## config.mk

```make
export PLATFORM = asap7
export DESIGN_NAME = theatre_cue_sequencer
export DESIGN_NICKNAME = d
export VERILOG_FILES = /design/src/rtl/theatre_pkg.sv /design/src/rtl/theatre_cue_timer.sv /design/src/rtl/theatre_cue_sequencer.sv
export SDC_FILE = /design/constraint.sdc
export NUM_CORES = 1
export LEC_CHECK = 0
export ABC_AREA = 1
export BUFFER_PORTS_ARGS = -buffer_cell BUFx2_ASAP7_75t_R
export CORE_MARGIN = 1
export CORE_UTILIZATION = 24
export CORNER = WC
export DETAILED_ROUTE_END_ITERATION = 10
export GPL_ROUTABILITY_DRIVEN = 0
export PLACE_DENSITY_LB_ADDON = 0.08
export SYNTH_ARGS = -nofsm -noshare
export SYNTH_HDL_FRONTEND = slang
export SYNTH_SLANG_ARGS = --single-unit
```

## constraint.sdc

```tcl
# times in ps, capacitances in fF
create_clock -name clk -period 580 [get_ports clk]
set_clock_uncertainty 10 [all_clocks]
set_input_delay 58 -clock clk [delete_from_list [all_inputs] [get_ports clk]]
set_output_delay 58 -clock clk [all_outputs]
set_load 0.5 [all_outputs]
```

## src/rtl/theatre_pkg.sv

```systemverilog
// Shared types for the theatre cue sequencer.
//   mode_e      : controller mode selected by a cue
//   seq_state_e : sequencer FSM states
//   cue_t       : one cue table entry (mode + dwell)
// Helpers: mode_onehot() maps a mode to {Play,Speaker,Music,House};
//          dwell() applies the "zero dwell means one cycle" rule.
package theatre_pkg;

    // Storage width of the cue dwell field; the sequencer's DUR_W must not exceed it.
    localparam int unsigned CUE_DUR_W = 8;

    typedef enum logic [1:0] {
        MODE_HOUSE   = 2'd0,
        MODE_MUSIC   = 2'd1,
        MODE_SPEAKER = 2'd2,
        MODE_PLAY    = 2'd3
    } mode_e;

    typedef enum logic [2:0] {
        IDLE = 3'd0,
        RUN  = 3'd1,
        GAP  = 3'd2,
        HOLD = 3'd3,
        DONE = 3'd4
    } seq_state_e;

    typedef struct packed {
        mode_e                mode;
        logic [CUE_DUR_W-1:0] dur;
    } cue_t;

    function automatic logic [3:0] mode_onehot(input mode_e m);
        return 4'(1) << m;
    endfunction

    function automatic logic [CUE_DUR_W-1:0] dwell(input cue_t c);
        return (c.dur == '0) ? CUE_DUR_W'(1) : c.dur;
    endfunction

endpackage

```

## src/rtl/theatre_cue_timer.sv

```systemverilog
// Loadable down-counter shared by cue dwell and blackout gap timing.
// Ports:
//   clk_i, rst_ni  : clock, synchronous active-low reset
//   load_i         : load load_val_i (wins over counting)
//   load_val_i     : value to load
//   hold_i         : freeze the count
//   expire_c_o     : combinational, high while the count is 1 (last cycle)
module theatre_cue_timer #(
    parameter int unsigned W = 8
) (
    input  logic         clk_i,
    input  logic         rst_ni,
    input  logic         load_i,
    input  logic [W-1:0] load_val_i,
    input  logic         hold_i,
    output logic         expire_c_o
);

    logic [W-1:0] count_q, count_d;

    // Next count: load, else decrement unless held or already empty.
    always_comb begin
        count_d = count_q;
        if (load_i) begin
            count_d = load_val_i;
        end else if (!hold_i && (count_q != '0)) begin
            count_d = count_q - W'(1);
        end
    end

    always_ff @(posedge clk_i) begin
        if (!rst_ni) begin
            count_q <= '0;
        end else begin
            count_q <= count_d;
        end
    end

    assign expire_c_o = (count_q == W'(1));

endmodule

```

## src/rtl/theatre_cue_sequencer.sv

```systemverilog
// Show-timeline scheduler for the theatre lighting/audio controller.
// Plays a loadable cue table (mode + dwell), inserting a blackout gap
// between cues, with pause, skip and emergency stop.
// Build option: define THEATRE_CUE_LOOP_EN to repeat the show from cue 0
// after the last cue instead of finishing (done then never asserts).
// Ports:
//   clk, reset (sync, active-low)
//   start/pause/skip/estop : operator controls
//   last_idx               : final cue index, sampled on accepted start
//   wr_en/wr_addr/wr_mode/wr_dur : cue table write port (IDLE/DONE only)
//   EN, House, Music, Speaker, Play : controller inputs (registered)
//   cue_idx, busy, done    : status (registered)
module theatre_cue_sequencer
    import theatre_pkg::*;
#(
    parameter  int unsigned NUM_CUES   = 8,
    parameter  int unsigned DUR_W      = 8,
    parameter  int unsigned GAP_CYCLES = 2,
    localparam int unsigned IDX_W      = $clog2(NUM_CUES)
) (
    input  logic             clk,
    input  logic             reset,
    input  logic             start,
    input  logic             pause,
    input  logic             skip,
    input  logic             estop,
    input  logic [IDX_W-1:0] last_idx,
    input  logic             wr_en,
    input  logic [IDX_W-1:0] wr_addr,
    input  logic [1:0]       wr_mode,
    input  logic [DUR_W-1:0] wr_dur,
    output logic             EN,
    output logic             House,
    output logic             Music,
    output logic             Speaker,
    output logic             Play,
    output logic [IDX_W-1:0] cue_idx,
    output logic             busy,
    output logic             done
);

    localparam int unsigned GAP_W = $clog2(GAP_CYCLES + 1);
    localparam int unsigned TMR_W = (DUR_W > GAP_W) ? DUR_W : GAP_W;

    cue_t             cue_tab [NUM_CUES];
    cue_t             wr_cue_c, cue0_c, nxt_cue_c;
    logic             wr_ok_c, last_cue_c, show_end_c;
    logic [IDX_W-1:0] nxt_idx_c;

    seq_state_e       state_q, state_d, resume_q, resume_d, eff_c;
    logic [IDX_W-1:0] idx_q, idx_d, last_q, last_d;
    logic [3:0]       modes_q, modes_d;
    logic             busy_q, busy_d, done_q, done_d;

    logic             tmr_load_c, tmr_hold_c, tmr_expire_c;
    logic [TMR_W-1:0] tmr_val_c;

    assign wr_ok_c        = (state_q == IDLE) || (state_q == DONE);
    assign wr_cue_c.mode  = mode_e'(wr_mode);
    assign wr_cue_c.dur   = CUE_DUR_W'(wr_dur);

    // A write to entry 0 in the same cycle as start is forwarded so the show uses it.
    assign cue0_c = (wr_ok_c && wr_en && (wr_addr == '0)) ? wr_cue_c : cue_tab[0];

    assign last_cue_c = (idx_q == last_q);
`ifdef THEATRE_CUE_LOOP_EN
    assign show_end_c = 1'b0;
    assign nxt_idx_c  = last_cue_c ? '0 : idx_q + IDX_W'(1);
`else
    assign show_end_c = last_cue_c;
    assign nxt_idx_c  = idx_q + IDX_W'(1);
`endif
    assign nxt_cue_c = cue_tab[nxt_idx_c];

    // Cue table storage; not reset, written only while no show is active.
    always_ff @(posedge clk) begin
        if (reset && wr_en && wr_ok_c) begin
            cue_tab[wr_addr] <= wr_cue_c;
        end
    end

    theatre_cue_timer #(.W(TMR_W)) u_timer (
        .clk_i      (clk),
        .rst_ni     (reset),
        .load_i     (tmr_load_c),
        .load_val_i (tmr_val_c),
        .hold_i     (tmr_hold_c),
        .expire_c_o (tmr_expire_c)
    );

    // Next-state and next-output logic. HOLD dispatches as its remembered
    // sub-state once pause drops, so the release cycle counts normally.
    always_comb begin
        state_d    = state_q;
        resume_d   = resume_q;
        idx_d      = idx_q;
        last_d     = last_q;
        modes_d    = modes_q;
        tmr_load_c = 1'b0;
        tmr_hold_c = 1'b1;
        tmr_val_c  = '0;
        eff_c      = (state_q == HOLD) ? resume_q : state_q;

        if (estop) begin
            state_d = IDLE;
            idx_d   = '0;
            modes_d = '0;
        end else begin
            case (eff_c)
                IDLE, DONE: begin
                    if (start) begin
                        state_d    = RUN;
                        idx_d      = '0;
                        last_d     = (32'(last_idx) >= NUM_CUES) ? IDX_W'(NUM_CUES - 1) : last_idx;
                        tmr_load_c = 1'b1;
                        tmr_val_c  = TMR_W'(dwell(cue0_c));
                        modes_d    = mode_onehot(cue0_c.mode);
                    end
                end
                RUN: begin
                    if (pause) begin
                        state_d  = HOLD;
                        resume_d = RUN;
                    end else if (tmr_expire_c || skip) begin
                        if (show_end_c) begin
                            state_d = DONE;
                            modes_d = '0;
                        end else if (GAP_CYCLES == 0) begin
                            state_d    = RUN;
                            idx_d      = nxt_idx_c;
                            tmr_load_c = 1'b1;
                            tmr_val_c  = TMR_W'(dwell(nxt_cue_c));
                            modes_d    = mode_onehot(nxt_cue_c.mode);
                        end else begin
                            state_d    = GAP;
                            tmr_load_c = 1'b1;
                            tmr_val_c  = TMR_W'(GAP_CYCLES);
                            modes_d    = '0;
                        end
                    end else begin
                        tmr_hold_c = 1'b0;
                    end
                end
                GAP: begin
                    if (pause) begin
                        state_d  = HOLD;
                        resume_d = GAP;
                    end else if (tmr_expire_c) begin
                        state_d    = RUN;
                        idx_d      = nxt_idx_c;
                        tmr_load_c = 1'b1;
                        tmr_val_c  = TMR_W'(dwell(nxt_cue_c));
                        modes_d    = mode_onehot(nxt_cue_c.mode);
                    end else begin
                        tmr_hold_c = 1'b0;
                    end
                end
                default: begin
                    state_d = IDLE;
                    idx_d   = '0;
                    modes_d = '0;
                end
            endcase
        end

        busy_d = (state_d == RUN) || (state_d == GAP) || (state_d == HOLD);
        done_d = (state_d == DONE);
    end

    always_ff @(posedge clk) begin
        if (!reset) begin
            state_q  <= IDLE;
            resume_q <= RUN;
            idx_q    <= '0;
            last_q   <= '0;
            modes_q  <= '0;
            busy_q   <= 1'b0;
            done_q   <= 1'b0;
        end else begin
            state_q  <= state_d;
            resume_q <= resume_d;
            idx_q    <= idx_d;
            last_q   <= last_d;
            modes_q  <= modes_d;
            busy_q   <= busy_d;
            done_q   <= done_d;
        end
    end

    // The controller is enabled exactly while a show is in progress.
    assign EN      = busy_q;
    assign busy    = busy_q;
    assign done    = done_q;
    assign cue_idx = idx_q;
    assign House   = modes_q[0];
    assign Music   = modes_q[1];
    assign Speaker = modes_q[2];
    assign Play    = modes_q[3];

endmodule

```

---- After elaboration in Yosys (flattened, before gate mapping) ----
Memory sizes are Yosys's and may differ from the RTL's.
Index checks and enable logic that the tools add are counted.
cells by class
  add/sub/neg operators ................... 2
  equality and inequality tests ........... 18
  shift-type cells ........................ 2
  mux-type cells .......................... 50
  bitwise gates (word level) .............. 3
  reductions and logical operators ........ 24
operators with widths
  cell                   number
  $mux W8                8
  $mux W3                13
  $pmux W8 S3            1
  $mux W4                5
  $pmux W3 S3            2
  $logic_not A8 Y1       2
  $ne A2 B2 Y1 const B   7
  $mux W1                13
  $eq A3 B2 Y1 const B   4
  $pmux W4 S3            1
  $mux W10               1
  $eq A3 B3 Y1 const B   3
  $logic_not A3 Y1       3
  $eq A8 B1 Y1 const B   1
  $reduce_and A4 Y1      2
  $reduce_bool A8 Y1     1
  $shl A1 B2 Y4 const A  2
  $sub A8 B1 Y8 const B  1
  $eq A3 B1 Y1 const B   2
  $mux W2                3
  $pmux W3 S2            1
  $logic_and A1 B1 Y1    5
  $reduce_and A5 Y1      1
  $logic_or A1 B1 Y1     4
  other kinds (9)        13
storage, ports and cells
  bits in registers ....................... 26
  bits in writable memories ............... 80
  output and inout port bits .............. 10
  memories ................................ 1
memories
  name     depth  width  read ports  clocked after memory_dff  wr ports  line                         source
  cue_tab  8      10     2           0                         1         theatre_cue_sequencer.sv:45  cue_t cue_tab [NUM_CUES];

---- Depth between registers and ports, before layout ----
Gate-level depths: netlist of run 1.
  word-level depth ........................ 11
  gate-level depth with buffers ........... 13

---- By module ----
From an unflattened synthesis of run 1, not the netlist that was laid out.
second synthesis, totals
  cell total of the unflattened synthesis .. 750
  area, all modules ....................... 91.694 um^2
modules (own cells, without submodules)
  module                 instances  cells an instance  area each (um^2)
  theatre_cue_sequencer  1          675                82.421
  theatre_cue_timer      1          75                 9.273

---- Worst setup path after synthesis of run 1 ----
No wires, ideal clock.
  kind .................................... flip-flop to flip-flop
  start point ............................. reg state_q[0]
  end point ............................... reg u_timer.count_q[4]
  library setup time ...................... 29.9 ps
  arrival time ............................ 489.2 ps
  path slack .............................. 50.9 ps
  stages on the path, launching flop included .. 11
  buffers on the path ..................... 0
  cells stage by stage .................... DFFHQNx1 > INVx3 > NAND2x2 > OAI21x1 > NAND2x1 > NOR2x2 > NOR2x2 > AOI21x1 > NOR2x2 > AO21x1 > NOR2x2
between the ends
  longest elaborated chain between the ends .. 11
RTL lines
  item                                              line                          source
  from (decl)                                       theatre_cue_sequencer.sv:50   seq_state_e state_q, state_d, resume_q, resume_d, eff_c;
  from (signal assigned)                            theatre_cue_sequencer.sv:180  state_q <= state_d;
  $eq A3 B3 Y1 or $logic_not A3 Y1 (tied branches)  theatre_cue_sequencer.sv:58   assign wr_ok_c = (state_q == IDLE) || (state_q == DONE);
  $logic_or A1 B1 Y1                                theatre_cue_sequencer.sv:58
  $logic_and A1 B1 Y1 (2 in a row)                  theatre_cue_sequencer.sv:63   assign cue0_c = (wr_ok_c && wr_en && (wr_addr == '0)) ? wr_cue_c : cue_tab[0];
  $mux W10                                          theatre_cue_sequencer.sv:63
  $logic_not A8 Y1                                  theatre_pkg.sv:37             return (c.dur == '0) ? CUE_DUR_W'(1) : c.dur;
  $mux W8                                           theatre_pkg.sv:37
  $mux W8                                           theatre_cue_sequencer.sv:111  if (start) begin
  $pmux W8 S3                                       theatre_cue_sequencer.sv:109  case (eff_c)
  $mux W8                                           theatre_cue_sequencer.sv:104  if (estop) begin
  $mux W8                                           theatre_cue_timer.sv:24       if (load_i) begin
  to (signal assigned)                              theatre_cue_timer.sv:35       count_q <= count_d;
  to (decl)                                         theatre_cue_timer.sv:19       logic [W-1:0] count_q, count_d;
Several ways; a longest one is shown, not always the timed one.
A chain may end at the register's enable or synchronous reset.

---- Final worst setup path of run 1 ----
  start point ............................. reg state_q[0]
  end point ............................... reg u_timer.count_q[7]
Same word-level chain as after synthesis.

==> reports/results.txt, run 1 <==
The total negative slack is 0 ps. The wire length of the first global-routing pass was 3.07 mm; the total power divided by cell area was 5600 nW/um^2. The largest incremental delay on the critical path was 116 ps; the total via count in the routed design was 5701.

Counting along the longest clock path gives a buffer depth of 2. The total count of hold-check failures in the final report was 0; the number of detailed-routing iterations run before antenna repair was 3. The clock tree synthesis step divided the H-tree into 3 levels. The mean post-synth cell area was 0.125 um^2; the post-synthesis instance area was 85.0 um^2. Share of total power in sequential cells: 0.508. For the detailed router's first-iteration violation count, the log shows 89.

After layout, the design draws a total of 527 uW. Among all flip-flop cells after synthesis, the most frequent one is DFFHQNx1_ASAP7_75t_R. The logic depth of the worst path, buffers included works out to 12. On the critical path the largest part of the delay comes from simple AND/OR/NAND/NOR gates. The cell at the root of the clock tree is BUFx4_ASAP7_75t_R. The fraction of layout instances using a drive strength above 1 was 0.206. Fill cells in the final layout number 1608. VDD sags by at most 0.00119 V.

The net count after synthesis was 703. In this run the remaining antenna-violating nets after routing total 0. Across the run, the number of max-cap violations was 0. The tightest min-delay check is of the input port to flop type. The run gives 0.269 as the share of the core filled with cells. The total routed wirelength came out at 2.04 mm. The run finished with clean final reports.

The tools report the capturing element type of the critical path as a flop. Synthesis inferred 104 register bits. The total routing usage reported by global routing was 0.0587; the count of buffers inserted at the top-level ports was 32. The part of the cycle the worst path needs was 0.944; the area of the die was 433 um^2.

Counting distinct cell types in the post-synthesis netlist gives 30. The effective utilization at floorplan is 0.243. Leaving out fill and tap cells, the most frequent cells in the layout are 131 x NOR2x1_ASAP7_75t_R, 101 x DFFHQNx1_ASAP7_75t_R, 100 x AO21x1_ASAP7_75t_R. The minimum hold slack is 14.4 ps, and the clock transition time at the flip-flop clock pins of the worst setup and hold paths is 49 ps. Measured along the y axis, the die boundary spans 20.8 um. For the synthesis warning total, the log shows 1. The proportion of synthesized chip area in sequential cells came out at 0.357. At the later pin of the worst-skew pair, clock insertion delay measures 104 ps. Derived from the worst setup path, the maximum achievable clock frequency is 1830 MHz.

The tools report the number of placed instances, taps included as 838. The critical path is of the flop to flop type. For this run the aggregate overflow at the end of global routing stands at 0. Most common library cell in the layout ignoring fill and taps: NOR2x1_ASAP7_75t_R.

The actual slew at the worst max-slew pin is 161 ps. The count of cells along the worst register-to-register path was 12; the net switching component of the power was 174 uW. The internal power is 352 uW.

Peak fanout along the critical path: 8. Dividing the detail-routed wire length by the instance count gives 2.34 um. The diode insertion count for antenna repair is 0. The filler-free cell count of the finished design was 870.

The tools report the part of the total power dissipated in combinational logic as 0.303. The number of buffers inserted during clock tree synthesis was 9. STA classifies the critical path startpoint as a flop. For this design, the sink count on the clock tree is 104.

TritonCTS built the clock tree. The remaining routing DRC violations is 0, and the area growth from synthesis to layout is 10.7%. The detailed-placement wirelength estimate was 1.58 mm; the switching power as a share of total power was 0.331. The logs give 0 for the setup violation total in the final timing report and 33 for the I/O pin count. From left edge to right edge, the die measures 20.8 um. For the site row count, the log shows 69. At the worst endpoint, the required time is 647 ps. Subtracting the final worst setup slack from the clock period gives 548 ps. For the via count of the first global-routing pass, the log shows 5351. The buffering stage count on the worst path with inverters included is 4. Among all stages on the critical path, the largest delay is contributed by DFFHQNx2_ASAP7_75t_R.

Synthesis handed over a netlist of 680 instances. The headroom to the max-slew limit was 0.496. The fraction of synthesis flops using an asynchronous set or reset pin was 0. Setup repair after global routing left no endpoint under its margin. Dividing the detail-routed via count by the number of cells gives 6.55. The signal on the critical path passes through INVx3 -> NAND2x2 -> OAI21x1 -> INVx2 -> NAND2x2 -> INVx2 -> OAI21x1 -> NOR2x1 -> INVx1 -> NOR2x1 -> OR3x1 -> AOI21x1.

The worst hold path cell count works out to 3. For the worst setup path, the data arrival time is 614 ps. The share of total power in the clock network is 0.188.

The core area is 349 um^2, and the total leakage power is 1010 nW. Entering global routing, the biggest net connects 21 pins. The net count of the finished layout is 751.

The final number of max-transition violations was 0.
[worst min-delay path: cells and delay by family]
kind                   cells  cell delay (ps)
AO/OA/AOI/OAI              1               46
buffers and inverters      2               50
[metal layers]
layer	up-vias	GRT usage	wire length (um)
M7	-	0	0
M1	2334	-	-
M3	138	0.113	952
M4	19	0.0161	93
M2	3210	0.142	962
M6	0	0	0
M5	0	0.0144	32
[path summary, 6_finish.rpt]
kind | from | endpoint | slack (ps)
setup / recovery | state_q[0]$_SDFF_PN0_ | u_timer.count_q[7]$_SDFFE_PN0P_ | 32
hold / removal | last_idx[2] | last_q[2]$_SDFFE_PN0P_ | 14
setup reg to reg | state_q[0]$_SDFF_PN0_ | u_timer.count_q[7]$_SDFFE_PN0P_ | 32
hold reg to reg | cue_tab[0][1]$_DFFE_PP_ | cue_tab[0][1]$_DFFE_PP_ | 69
[layout make-up]
cell class	instances	area, um^2	share of cell area
clock buffers	12	1.44	0.0153
multi-input cells	475	49.0	0.521
clock inverters	3	0.539	0.00574
well taps	138	4.02	0.0428
repair buffers	75	5.86	0.0623
flip-flops and latches	104	30.4	0.323
inverters	63	2.86	0.0304
[state kept, by name (all words and copies together) (netlist names)]
register / flops
state_q: 3
cue_tab: 80
modes_q: 4
resume_q: 2
cue_idx: 3
EN: 1
u_timer.count_q: 8
last_q: 3
[synthesized netlist by cell type, types with 5 or more instances]
master | count | area [um^2]
INVx1_ASAP7_75t_R | 57 | 2.49
XNOR2x2_ASAP7_75t_R | 5 | 0.802
INVx2_ASAP7_75t_R | 5 | 0.292
AO22x1_ASAP7_75t_R | 5 | 0.656
NAND2x1_ASAP7_75t_R | 54 | 4.72
BUFx3_ASAP7_75t_R | 5 | 0.437
DFFHQNx1_ASAP7_75t_R | 104 | 30.3
NOR2x1_ASAP7_75t_R | 131 | 11.5
NOR3x1_ASAP7_75t_R | 26 | 4.17
BUFx2_ASAP7_75t_R | 33 | 2.41
OAI21x1_ASAP7_75t_R | 30 | 3.50
AND3x1_ASAP7_75t_R | 16 | 1.40
AOI21x1_ASAP7_75t_R | 28 | 3.27
OA22x2_ASAP7_75t_R | 5 | 0.729
OA21x2_ASAP7_75t_R | 11 | 1.12
NOR2x2_ASAP7_75t_R | 6 | 0.875
AO21x1_ASAP7_75t_R | 100 | 8.75
AOI211x1_ASAP7_75t_R | 5 | 0.875
OAI22x1_ASAP7_75t_R | 12 | 1.75
XOR2x2_ASAP7_75t_R | 5 | 0.802
AND2x2_ASAP7_75t_R | 13 | 1.14
OR3x1_ASAP7_75t_R | 5 | 0.437
[repair_timing]
action                                 in CTS  in global routing
setup endpoints to repair                   0                  1
endpoints found under the hold margin      82                  0
hold buffers                               15                  0
setup buffers                               0                  2
resized for setup                           0                  1
[through the flow]
step           setup slack (ps)  instance area [um^2]
2_1_floorplan              50.9                  85.0
3_3_place_gp               39.1                  90.8
3_5_place_dp               31.3                  90.8
4_1_cts                    17.1                  93.9
5_1_grt                    9.92                  94.1
6_report                   32.5                  94.1
[kinds of logic (layout without fill, tap and decap cells)]
group | count (synthesis) | after routing | share of synthesized area
DFF | 104 | 104 | 0.357
xor gates and xnor gates | 10 | 10 | 0.0189
buffers and inverters | 101 | 153 | 0.0671
AOI/OAI and AO/OA | 203 | 203 | 0.253
and+or+nand+nor | 262 | 262 | 0.304
[power groups by stage]
stage                     sequential (mW)  combinational [mW]  clock (mW)
after floorplan                     0.270               0.140           0
after global placement              0.276               0.159           0
after detailed placement            0.275               0.159           0
after CTS                           0.268               0.161       0.103
after global routing                0.271               0.169       0.107
final                               0.268               0.160      0.0993
No activity file was read; power rests on OpenSTA's default activity.
==> run 2: changes to the inputs <==
--- a/config.mk
+++ b/config.mk
@@ -5,7 +5,7 @@
 export SDC_FILE = /design/constraint.sdc
 export NUM_CORES = 1
 export LEC_CHECK = 0
-export ABC_AREA = 1
+export ABC_AREA = 0
 export BUFFER_PORTS_ARGS = -buffer_cell BUFx2_ASAP7_75t_R
 export CORE_MARGIN = 1
 export CORE_UTILIZATION = 24
==> run 2 against run 1 <==
Via count decreased by 1.8%. Utilization decreased by 0.64 points. First-iteration DRC count increased by 30%. Setup slack improved by 8.1 ps. Critical path depth fell by 4. Sequential share of layout area rose by 2.5 points. Wire length shrank 4.7%. Cell count decreased by 5.7%.
==> reports/results.txt, run 2 <==
Top flop regs: cue_tab (80), u_timer.count_q (8), modes_q (4) (unchanged). Top cells by area, synth: DFFHQNx1_ASAP7_75t_R 37%, AO21x1_ASAP7_75t_R 8.8%, NOR2x1_ASAP7_75t_R 6.9%, NAND2x1_ASAP7_75t_R 6.1%, OA211x2_ASAP7_75t_R 5.7% (was DFFHQNx1_ASAP7_75t_R 36%, NOR2x1_ASAP7_75t_R 13%, AO21x1_ASAP7_75t_R 10%, NAND2x1_ASAP7_75t_R 5.6%, NOR3x1_ASAP7_75t_R 4.9%). The core area came out at 332 um^2 (was 349 um^2). The net count after synthesis was 685 (was 703).

The maximum number of pins on one net before global-route repair was 23 (was 21); the total count of hold-check failures in the final report was 0 (unchanged). Part of the cycle the worst path needs: 0.930 (was 0.944). The most repeated cell in the gate-level netlist after synthesis is DFFHQNx1_ASAP7_75t_R (was NOR2x1_ASAP7_75t_R). Detailed-placement wirelength estimate: 1.44 mm (was 1.58 mm). The number of flip-flops in the largest register was 80 (unchanged); the filler-free cell count of the finished design was 820 (was 870). The width of the die was 20.4 um (was 20.8 um); the number of placed instances, taps included was 787 (was 838). The total routed wirelength came out at 1.94 mm (was 2.04 mm). The endpoint of the most critical setup path is u_timer.count_q[0]$_SDFFE_PN0P_ (was u_timer.count_q[7]$_SDFFE_PN0P_). The effective utilization at floorplan is 0.245 (was 0.243), and the shortest period the worst path allows is 539 ps (was 548 ps).

The mean post-synth cell area is 0.123 um^2 (was 0.125 um^2), and the fraction of synthesized cell area taken by the top area cell type is 0.373 (was 0.357). The logs give 651 ps (was 647 ps) for the required time of the critical path and 1850 MHz (was 1830 MHz) for the maximum frequency from static timing analysis. The tools report the kind of start point of the critical path as a flop (unchanged). The tools report the reg-to-reg critical path startpoint as cue_idx[0]$_SDFFE_PP0P_ (was state_q[0]$_SDFF_PN0_). The proportion of synthesized chip area in sequential cells was 0.373 (was 0.357); the final instance area was 87.4 um^2 (was 94.1 um^2).

The run finished with clean final reports. The critical path data arrival time is 610 ps (was 614 ps). The count of cells along the worst register-to-register path came out at 8 (was 12). The most area-hungry cell type in the Yosys netlist was DFFHQNx1_ASAP7_75t_R (unchanged).

Deepest level of the CTS H-tree: 3 (unchanged). The wire length of the first global-routing pass was 2.98 mm (was 3.07 mm). The setup violation total in the final timing report was 0 (unchanged); the total via count in the routed design was 5599 (was 5701). The count of buffers inserted at the top-level ports was 32 (unchanged). The fraction of layout instances using a drive strength above 1 is 0.338 (was 0.206). Setup repair after global routing left no endpoint under its margin. For the total routing usage reported by global routing, the log shows 0.0587 (about the same).

The remaining global-route overflow was 0 (unchanged); the remaining antenna violation count after routing was 0 (unchanged). The number of buffers inserted to repair setup after CTS is 0 (unchanged). The logs give 2 (was 3) for the number of detailed-routing iterations run before antenna repair and 928 um (was 962 um) for the total routed wire length on the M2 layer. TritonCTS built the clock tree. The tools report the count of instances resized after the clock tree is built as 0 (unchanged). The fraction of synthesis flops using an asynchronous set or reset pin came out at 0 (unchanged). The path type of the worst min-delay path was input port to flop (unchanged). For the register-to-register path setup slack, the log shows 41 ps (was 32 ps). The run gives 1507 (was 1608) as the filler cell count in the final layout. The tools report the total length of routed M4 wires as 101 um (was 93 um). The final number of max-transition violations came out at 0 (unchanged). The logs give 1 (unchanged) for the synthesis warning total and 0 ps (unchanged) for the total negative slack. The maximum count of clock buffers along a single path came out at 2 (unchanged). Commonest cells after routing, fill and taps aside: 103 x DFFHQNx1_ASAP7_75t_R, 82 x AO21x1_ASAP7_75t_R, 64 x NOR2x1_ASAP7_75t_R (was 131 x NOR2x1_ASAP7_75t_R, 101 x DFFHQNx1_ASAP7_75t_R, 100 x AO21x1_ASAP7_75t_R).

Area of placed instances: 84.0 um^2 (was 90.8 um^2). The diode insertion count for antenna repair is 0 (unchanged), and the number of unique standard cell types used by synthesis is 41 (was 30). For the clock latency of the later-clocked register in the worst-skew pair, the log shows 102 ps (was 104 ps). The tools report the capture point of the worst reg-to-reg path as u_timer.count_q[0]$_SDFFE_PN0P_ (was u_timer.count_q[7]$_SDFFE_PN0P_).

The run gives 33 (unchanged) as the I/O pin count. The total power divided by cell area was 5610 nW/um^2 (was 5600 nW/um^2). The number of buffers inserted during clock tree synthesis was 9 (unchanged); the total leakage power was 1020 nW (was 1010 nW). The register with the most flip-flops was cue_tab (unchanged). The remaining routing DRC violations was 0 (unchanged). The actual slew at the worst max-slew pin was 171 ps (was 161 ps).

The via-per-instance ratio came out at 6.83 (was 6.55). Capturing element type of the critical path: a flop (unchanged). The number of clock sinks came out at 104 (unchanged). The logs give 116 (was 89) for the detailed router's first-iteration violation count and 885 um (was 952 um) for the M3 layer wire length in the routed design. The area growth from synthesis to layout works out to 7.44% (was 10.7%).

Most common library cell in the layout ignoring fill and taps: DFFHQNx1_ASAP7_75t_R (was NOR2x1_ASAP7_75t_R). The most instantiated flip-flop cell in the synthesis netlist is DFFHQNx1_ASAP7_75t_R (unchanged). The number of nets in the layout was 704 (was 751).

For the via count of the first global-routing pass, the log shows 5314 (was 5351). The area of the die was 416 um^2 (was 433 um^2); the die extent in y was 20.4 um (was 20.8 um). The per-cell routed wire length works out to 2.37 um (was 2.34 um).

The run gives 662 (was 680) as the synthesized instance count. The site row count is 67 (was 69), and the peak fanout along the critical path is 22 (was 8). Start-to-end type of the worst setup path: flop to flop (unchanged). The launching instance or port of the critical path is cue_idx[0]$_SDFFE_PP0P_ (was state_q[0]$_SDFF_PN0_). The headroom to the max-slew limit was 0.467 (was 0.496); the worst supply voltage drop on vdd was 0.00110 V (was 0.00119 V). Number of flip-flops and latches in the synthesized netlist: 104 (unchanged). The cell at the root of the clock tree was BUFx4_ASAP7_75t_R (unchanged). Most frequent cells after synthesis: 104 x DFFHQNx1_ASAP7_75t_R, 82 x AO21x1_ASAP7_75t_R, 64 x NOR2x1_ASAP7_75t_R (was 131 x NOR2x1_ASAP7_75t_R, 104 x DFFHQNx1_ASAP7_75t_R, 100 x AO21x1_ASAP7_75t_R). The clock transition time at the flip-flop clock pins of the worst setup and hold paths was 49 ps (about the same); the total of max-cap violations was 0 (unchanged). Post-synthesis instance area: 81.3 um^2 (was 85.0 um^2).
[run 2: how the worst min path moves through the flow]
stage / startpoint / end / cells past startpoint
after detailed placement: cue_tab[2][7]$_DFFE_PP_ / cue_tab[2][7]$_DFFE_PP_ / 2
after CTS: last_idx[1] / last_q[1]$_SDFFE_PN0P_ / 3
final: last_idx[1] / last_q[1]$_SDFFE_PN0P_ / 3
after floorplan: wr_mode[1] / cue_tab[0][9]$_DFFE_PP_ / 1
after global routing: last_idx[1] / last_q[1]$_SDFFE_PN0P_ / 3
after global placement: cue_tab[2][7]$_DFFE_PP_ / cue_tab[2][7]$_DFFE_PP_ / 2
[run 2: power breakdown]
part	internal, mW	total (mW)	switching [mW]
sequential	0.227	0.256	0.0290
combinational	0.0739	0.126	0.0509
clock	0.0461	0.108	0.0619
[run 2: metal layers]
| layer | share of wire | GRT usage |
|---|---|---|
| M7 | 0 | 0 |
| M6 | 0 | 0 |
| M5 | 0.015 | 0.0126 |
| M4 | 0.052 | 0.0151 |
| M3 | 0.46 | 0.112 |
| M2 | 0.48 | 0.146 |
[run 2: layout make-up]
type | count | area (um^2) | share of cell area
clock buffer | 11 | 1.56 | 0.0179
clock inverter | 5 | 0.539 | 0.00617
inverter | 59 | 2.68 | 0.0307
multi-input combinational | 439 | 43.2 | 0.495
sequential | 104 | 30.4 | 0.347
tap | 134 | 3.91 | 0.0447
timing repair buffer | 68 | 5.09 | 0.0582
[run 2: cells by family (layout without fill, tap and decap cells)]
| kind of cell | Yosys count | after routing | synth area share |
|---|---|---|---|
| and+or+nand+nor | 220 | 220 | 0.246 |
| DFF | 104 | 104 | 0.373 |
| xor gates and xnor gates | 6 | 6 | 0.0118 |
| AOI/OAI and AO/OA | 213 | 213 | 0.274 |
| buffers and inverters | 119 | 143 | 0.0954 |
[run 2: metrics by stage]
stage,hold WS (ps),worst slack (ps),total power [mW],utilization
after floorplan,60.7,70.6,0.372,-
after global placement,86.0,47.0,0.388,0.253
after detailed placement,84.9,46.4,0.388,0.253
after CTS,11.5,38.6,0.494,0.263
after global routing,7.10,21.4,0.509,0.263
final,16.4,40.6,0.490,0.263
[run 2: critical path, stage by stage, from the launching register on]
cell and delay [ps]:
DFFHQNx3_ASAP7_75t_R 151, BUFx6f_ASAP7_75t_R 59, INVx5_ASAP7_75t_R 50, OAI21x1_ASAP7_75t_R 26
AO21x1_ASAP7_75t_R 38, OR5x1_ASAP7_75t_R 78, NAND2x1_ASAP7_75t_R 23, AO21x1_ASAP7_75t_R 28
AO221x2_ASAP7_75t_R 43
[run 2: timing repair]
item | 4_1_cts | 5_1_grt
endpoints found under the hold margin | 82 | 0
endpoints found under the setup margin | 0 | 0
hold buffers | 17 | 0
==> run 3: changes to the inputs <==
--- a/config.mk
+++ b/config.mk
@@ -12,6 +12,7 @@
 export CORNER = WC
 export DETAILED_ROUTE_END_ITERATION = 10
 export GPL_ROUTABILITY_DRIVEN = 0
+export GPL_TIMING_DRIVEN = 0
 export PLACE_DENSITY_LB_ADDON = 0.08
 export SYNTH_ARGS = -nofsm -noshare
 export SYNTH_HDL_FRONTEND = slang
==> run 3 against run 2 <==
Global-route usage increased by 0.73 points. Utilization increased by 0.43 points. Sequential power about the same. Sequential share of layout area decreased by 0.59 points. Sequential cell count unchanged. Critical endpoint is now u_timer.count_q[6]$_SDFFE_PN0P_. First-iteration DRC count increased by 28%. Cell count increased by 2.3%. Power decreased by 3.3%. Maximum frequency decreased by 1.1%. Combinational power increased by 3%.
==> reports/results.txt, run 3 (synthesized netlist as in run 2, its figures left out) <==
The setup violation total in the final timing report was 0 (unchanged). The total leakage power came out at 1080 nW (was 1020 nW). For the global-route M4 utilization, the log shows 0.0153 (was 0.0151). The tools report the post-placement worst setup slack as 41.4 ps (was 46.4 ps). The area growth from synthesis to layout works out to 9.20% (was 7.44%). The via count of the first global-routing pass was 5341 (was 5314).

The final number of max-transition violations was 0 (unchanged); the diode insertion count for antenna repair was 0 (unchanged). The total count of hold-check failures in the final report is 0 (unchanged), and the I/O pin count is 33 (unchanged). The maximum number of pins on one net before global-route repair was 16 (was 23); the width of the die was 20.4 um (unchanged). Most common library cell in the layout ignoring fill and taps: DFFHQNx1_ASAP7_75t_R (unchanged).

The number of flip-flops in the largest register works out to 80 (unchanged). The tools report the clock latency of the later-clocked register in the worst-skew pair as 101 ps (was 102 ps). The kind of start point of the critical path was a flop (unchanged).

The post-route worst setup slack was 34.4 ps (was 40.6 ps). The cell at the root of the clock tree was BUFx4_ASAP7_75t_R (unchanged). The number of clock sinks was 104 (unchanged); the die extent in y was 20.4 um (unchanged).

Worst supply voltage drop on vdd: 0.00127 V (was 0.00110 V). The total of max-cap violations is 0 (unchanged). The start-to-end type of the worst setup path was flop to flop (unchanged).

The logs give 5999 (was 5599) for the total via count in the routed design and 43.2 um^2 (unchanged) for the multi-input logic area. For the filler cell count in the final layout, the log shows 1551 (was 1507). For the remaining antenna violation count after routing, the log shows 0 (unchanged). The total power divided by cell area is 5340 nW/um^2 (was 5610 nW/um^2), and the fraction of layout instances using a drive strength above 1 is 0.355 (was 0.338). Commonest cells after routing, fill and taps aside: 104 x DFFHQNx1_ASAP7_75t_R, 82 x AO21x1_ASAP7_75t_R, 77 x BUFx2_ASAP7_75t_R (was 103 x DFFHQNx1_ASAP7_75t_R, 82 x AO21x1_ASAP7_75t_R, 64 x NOR2x1_ASAP7_75t_R). The clock transition time at the flip-flop clock pins of the worst setup and hold paths works out to 48 ps (was 49 ps). The peak fanout along the critical path is 8 (was 22), and the core area is 332 um^2 (unchanged).

The number of buffers inserted to repair setup after CTS is 0 (unchanged), and the deepest level of the CTS H-tree is 3 (unchanged). The headroom to the max-slew limit came out at 0.672 (was 0.467). TritonCTS built the clock tree. The logs give 2.23 mm (was 1.94 mm) for the total routed wirelength and 4 (was 2) for the number of detailed-routing iterations run before antenna repair. The logs give 0.0660 (was 0.0587) for the total routing usage reported by global routing and 1.66 mm (was 1.44 mm) for the detailed-placement wirelength estimate.

The number of buffers inserted during clock tree synthesis is 9 (unchanged). The required time of the critical path was 673 ps (was 651 ps). The shortest period the worst path allows was 546 ps (was 539 ps); the total negative slack was 0 ps (unchanged). The tools report the capturing element type of the critical path as a flop (unchanged). The part of the cycle the worst path needs was 0.941 (was 0.930); the number of nets in the layout was 725 (was 704).

The maximum frequency from static timing analysis is 1830 MHz (was 1850 MHz), and the remaining global-route overflow is 0 (unchanged). The wire length of the first global-routing pass was 3.24 mm (was 2.98 mm); the detailed router's first-iteration violation count was 148 (was 116). Setup repair after global routing left no endpoint under its margin.

The tools report the flip-flop and latch area as 30.3 um^2 (was 30.4 um^2). For the global routing usage on M2, the log shows 0.161 (was 0.146). The global routing's busiest layer is M2 (unchanged).

The register with the most flip-flops is cue_tab (unchanged). The M3 usage was 0.130 (was 0.112); the area of the die was 416 um^2 (unchanged). Count of buffers inserted at the top-level ports: 21 (was 32).

The site row count came out at 67 (unchanged). The via-per-instance ratio was 7.15 (was 6.83); the actual slew at the worst max-slew pin was 105 ps (was 171 ps). Top flop regs: cue_tab (80), u_timer.count_q (8), modes_q (4) (unchanged). The path type of the worst min-delay path is input port to flop (unchanged). The critical path data arrival time is 638 ps (was 610 ps), and the effective utilization at floorplan is 0.245 (unchanged). The run finished with clean final reports.

The per-cell routed wire length is 2.66 um (was 2.37 um). The logs give 0 (unchanged) for the remaining routing DRC violations and 2 (unchanged) for the maximum count of clock buffers along a single path.
[run 3: cell types whose count changed in the layout (fill, tap and decap cells not counted), sizes merged]
cell,before,now
BUF,79,101
INV,64,61
[run 3: critical path, cell delays in order (launching register included)]
cell	delay, ps
DFFHQNx1_ASAP7_75t_R	108
INVx2_ASAP7_75t_R	37
AND2x2_ASAP7_75t_R	47
AO32x1_ASAP7_75t_R	49
AND3x1_ASAP7_75t_R	39
BUFx3_ASAP7_75t_R	39
AND5x1_ASAP7_75t_R	79
XNOR2x2_ASAP7_75t_R	61
OA211x2_ASAP7_75t_R	48
BUFx3_ASAP7_75t_R	28
[run 3: worst paths after layout]
path                                               from                              end  slack [ps]  cells after the start
worst min-delay path                          wr_dur[1]          cue_tab[5][1]$_DFFE_PP_           5                      2
worst max-delay path              state_q[1]$_SDFF_PN0_  u_timer.count_q[6]$_SDFFE_PN0P_          34                      9
worst max register to register    state_q[1]$_SDFF_PN0_  u_timer.count_q[6]$_SDFFE_PN0P_          34                      9
worst min register to register  cue_tab[2][3]$_DFFE_PP_          cue_tab[2][3]$_DFFE_PP_          86                      2
[run 3: per-layer routing]
| layer | part of all wire | routed length [um] | up-vias |
|---|---|---|---|
| M4 | 0.056 | 125 | 24 |
| M7 | 0 | 0 | - |
| M3 | 0.48 | 1070 | 279 |
| M6 | 0 | 0 | 0 |
| M5 | 0.015 | 34 | 0 |
| M2 | 0.45 | 1010 | 3376 |
| M1 | - | - | 2320 |
[run 3: report_power, final]
| group | switching, mW | internal (mW) |
|---|---|---|
| sequential | 0.0293 | 0.227 |
| clock | 0.0556 | 0.0319 |
| combinational | 0.0540 | 0.0749 |
[run 3: per-stage QoR]
step | utilization | power [mW] | cell area [um^2] | std cells | hold WS [ps]
after floorplan | - | 0.372 | 81.3 | 662 | 60.7
after global placement | 0.261 | 0.392 | 86.8 | 817 | 85.6
after detailed placement | 0.261 | 0.393 | 86.8 | 817 | 85.3
after CTS | 0.266 | 0.477 | 88.5 | 835 | 1.60
after global routing | 0.267 | 0.491 | 88.8 | 839 | 0.679
final | 0.267 | 0.474 | 88.8 | 839 | 5.38
[run 3: final cells by class]
type | count | area share
buffer | 60 | 0.0571
clock buffer | 12 | 0.0143
clock inverter | 2 | 0.00213
inverter | 59 | 0.0302
multi-input combinational | 439 | 0.487
sequential | 104 | 0.342
tap | 134 | 0.0440
timing repair buffer | 29 | 0.0238
[run 3: repair_timing]
item	in CTS	in global routing
endpoints found under the setup margin	0	0
resized for setup	0	0
endpoints found under the hold margin	4	9
hold buffers	4	4
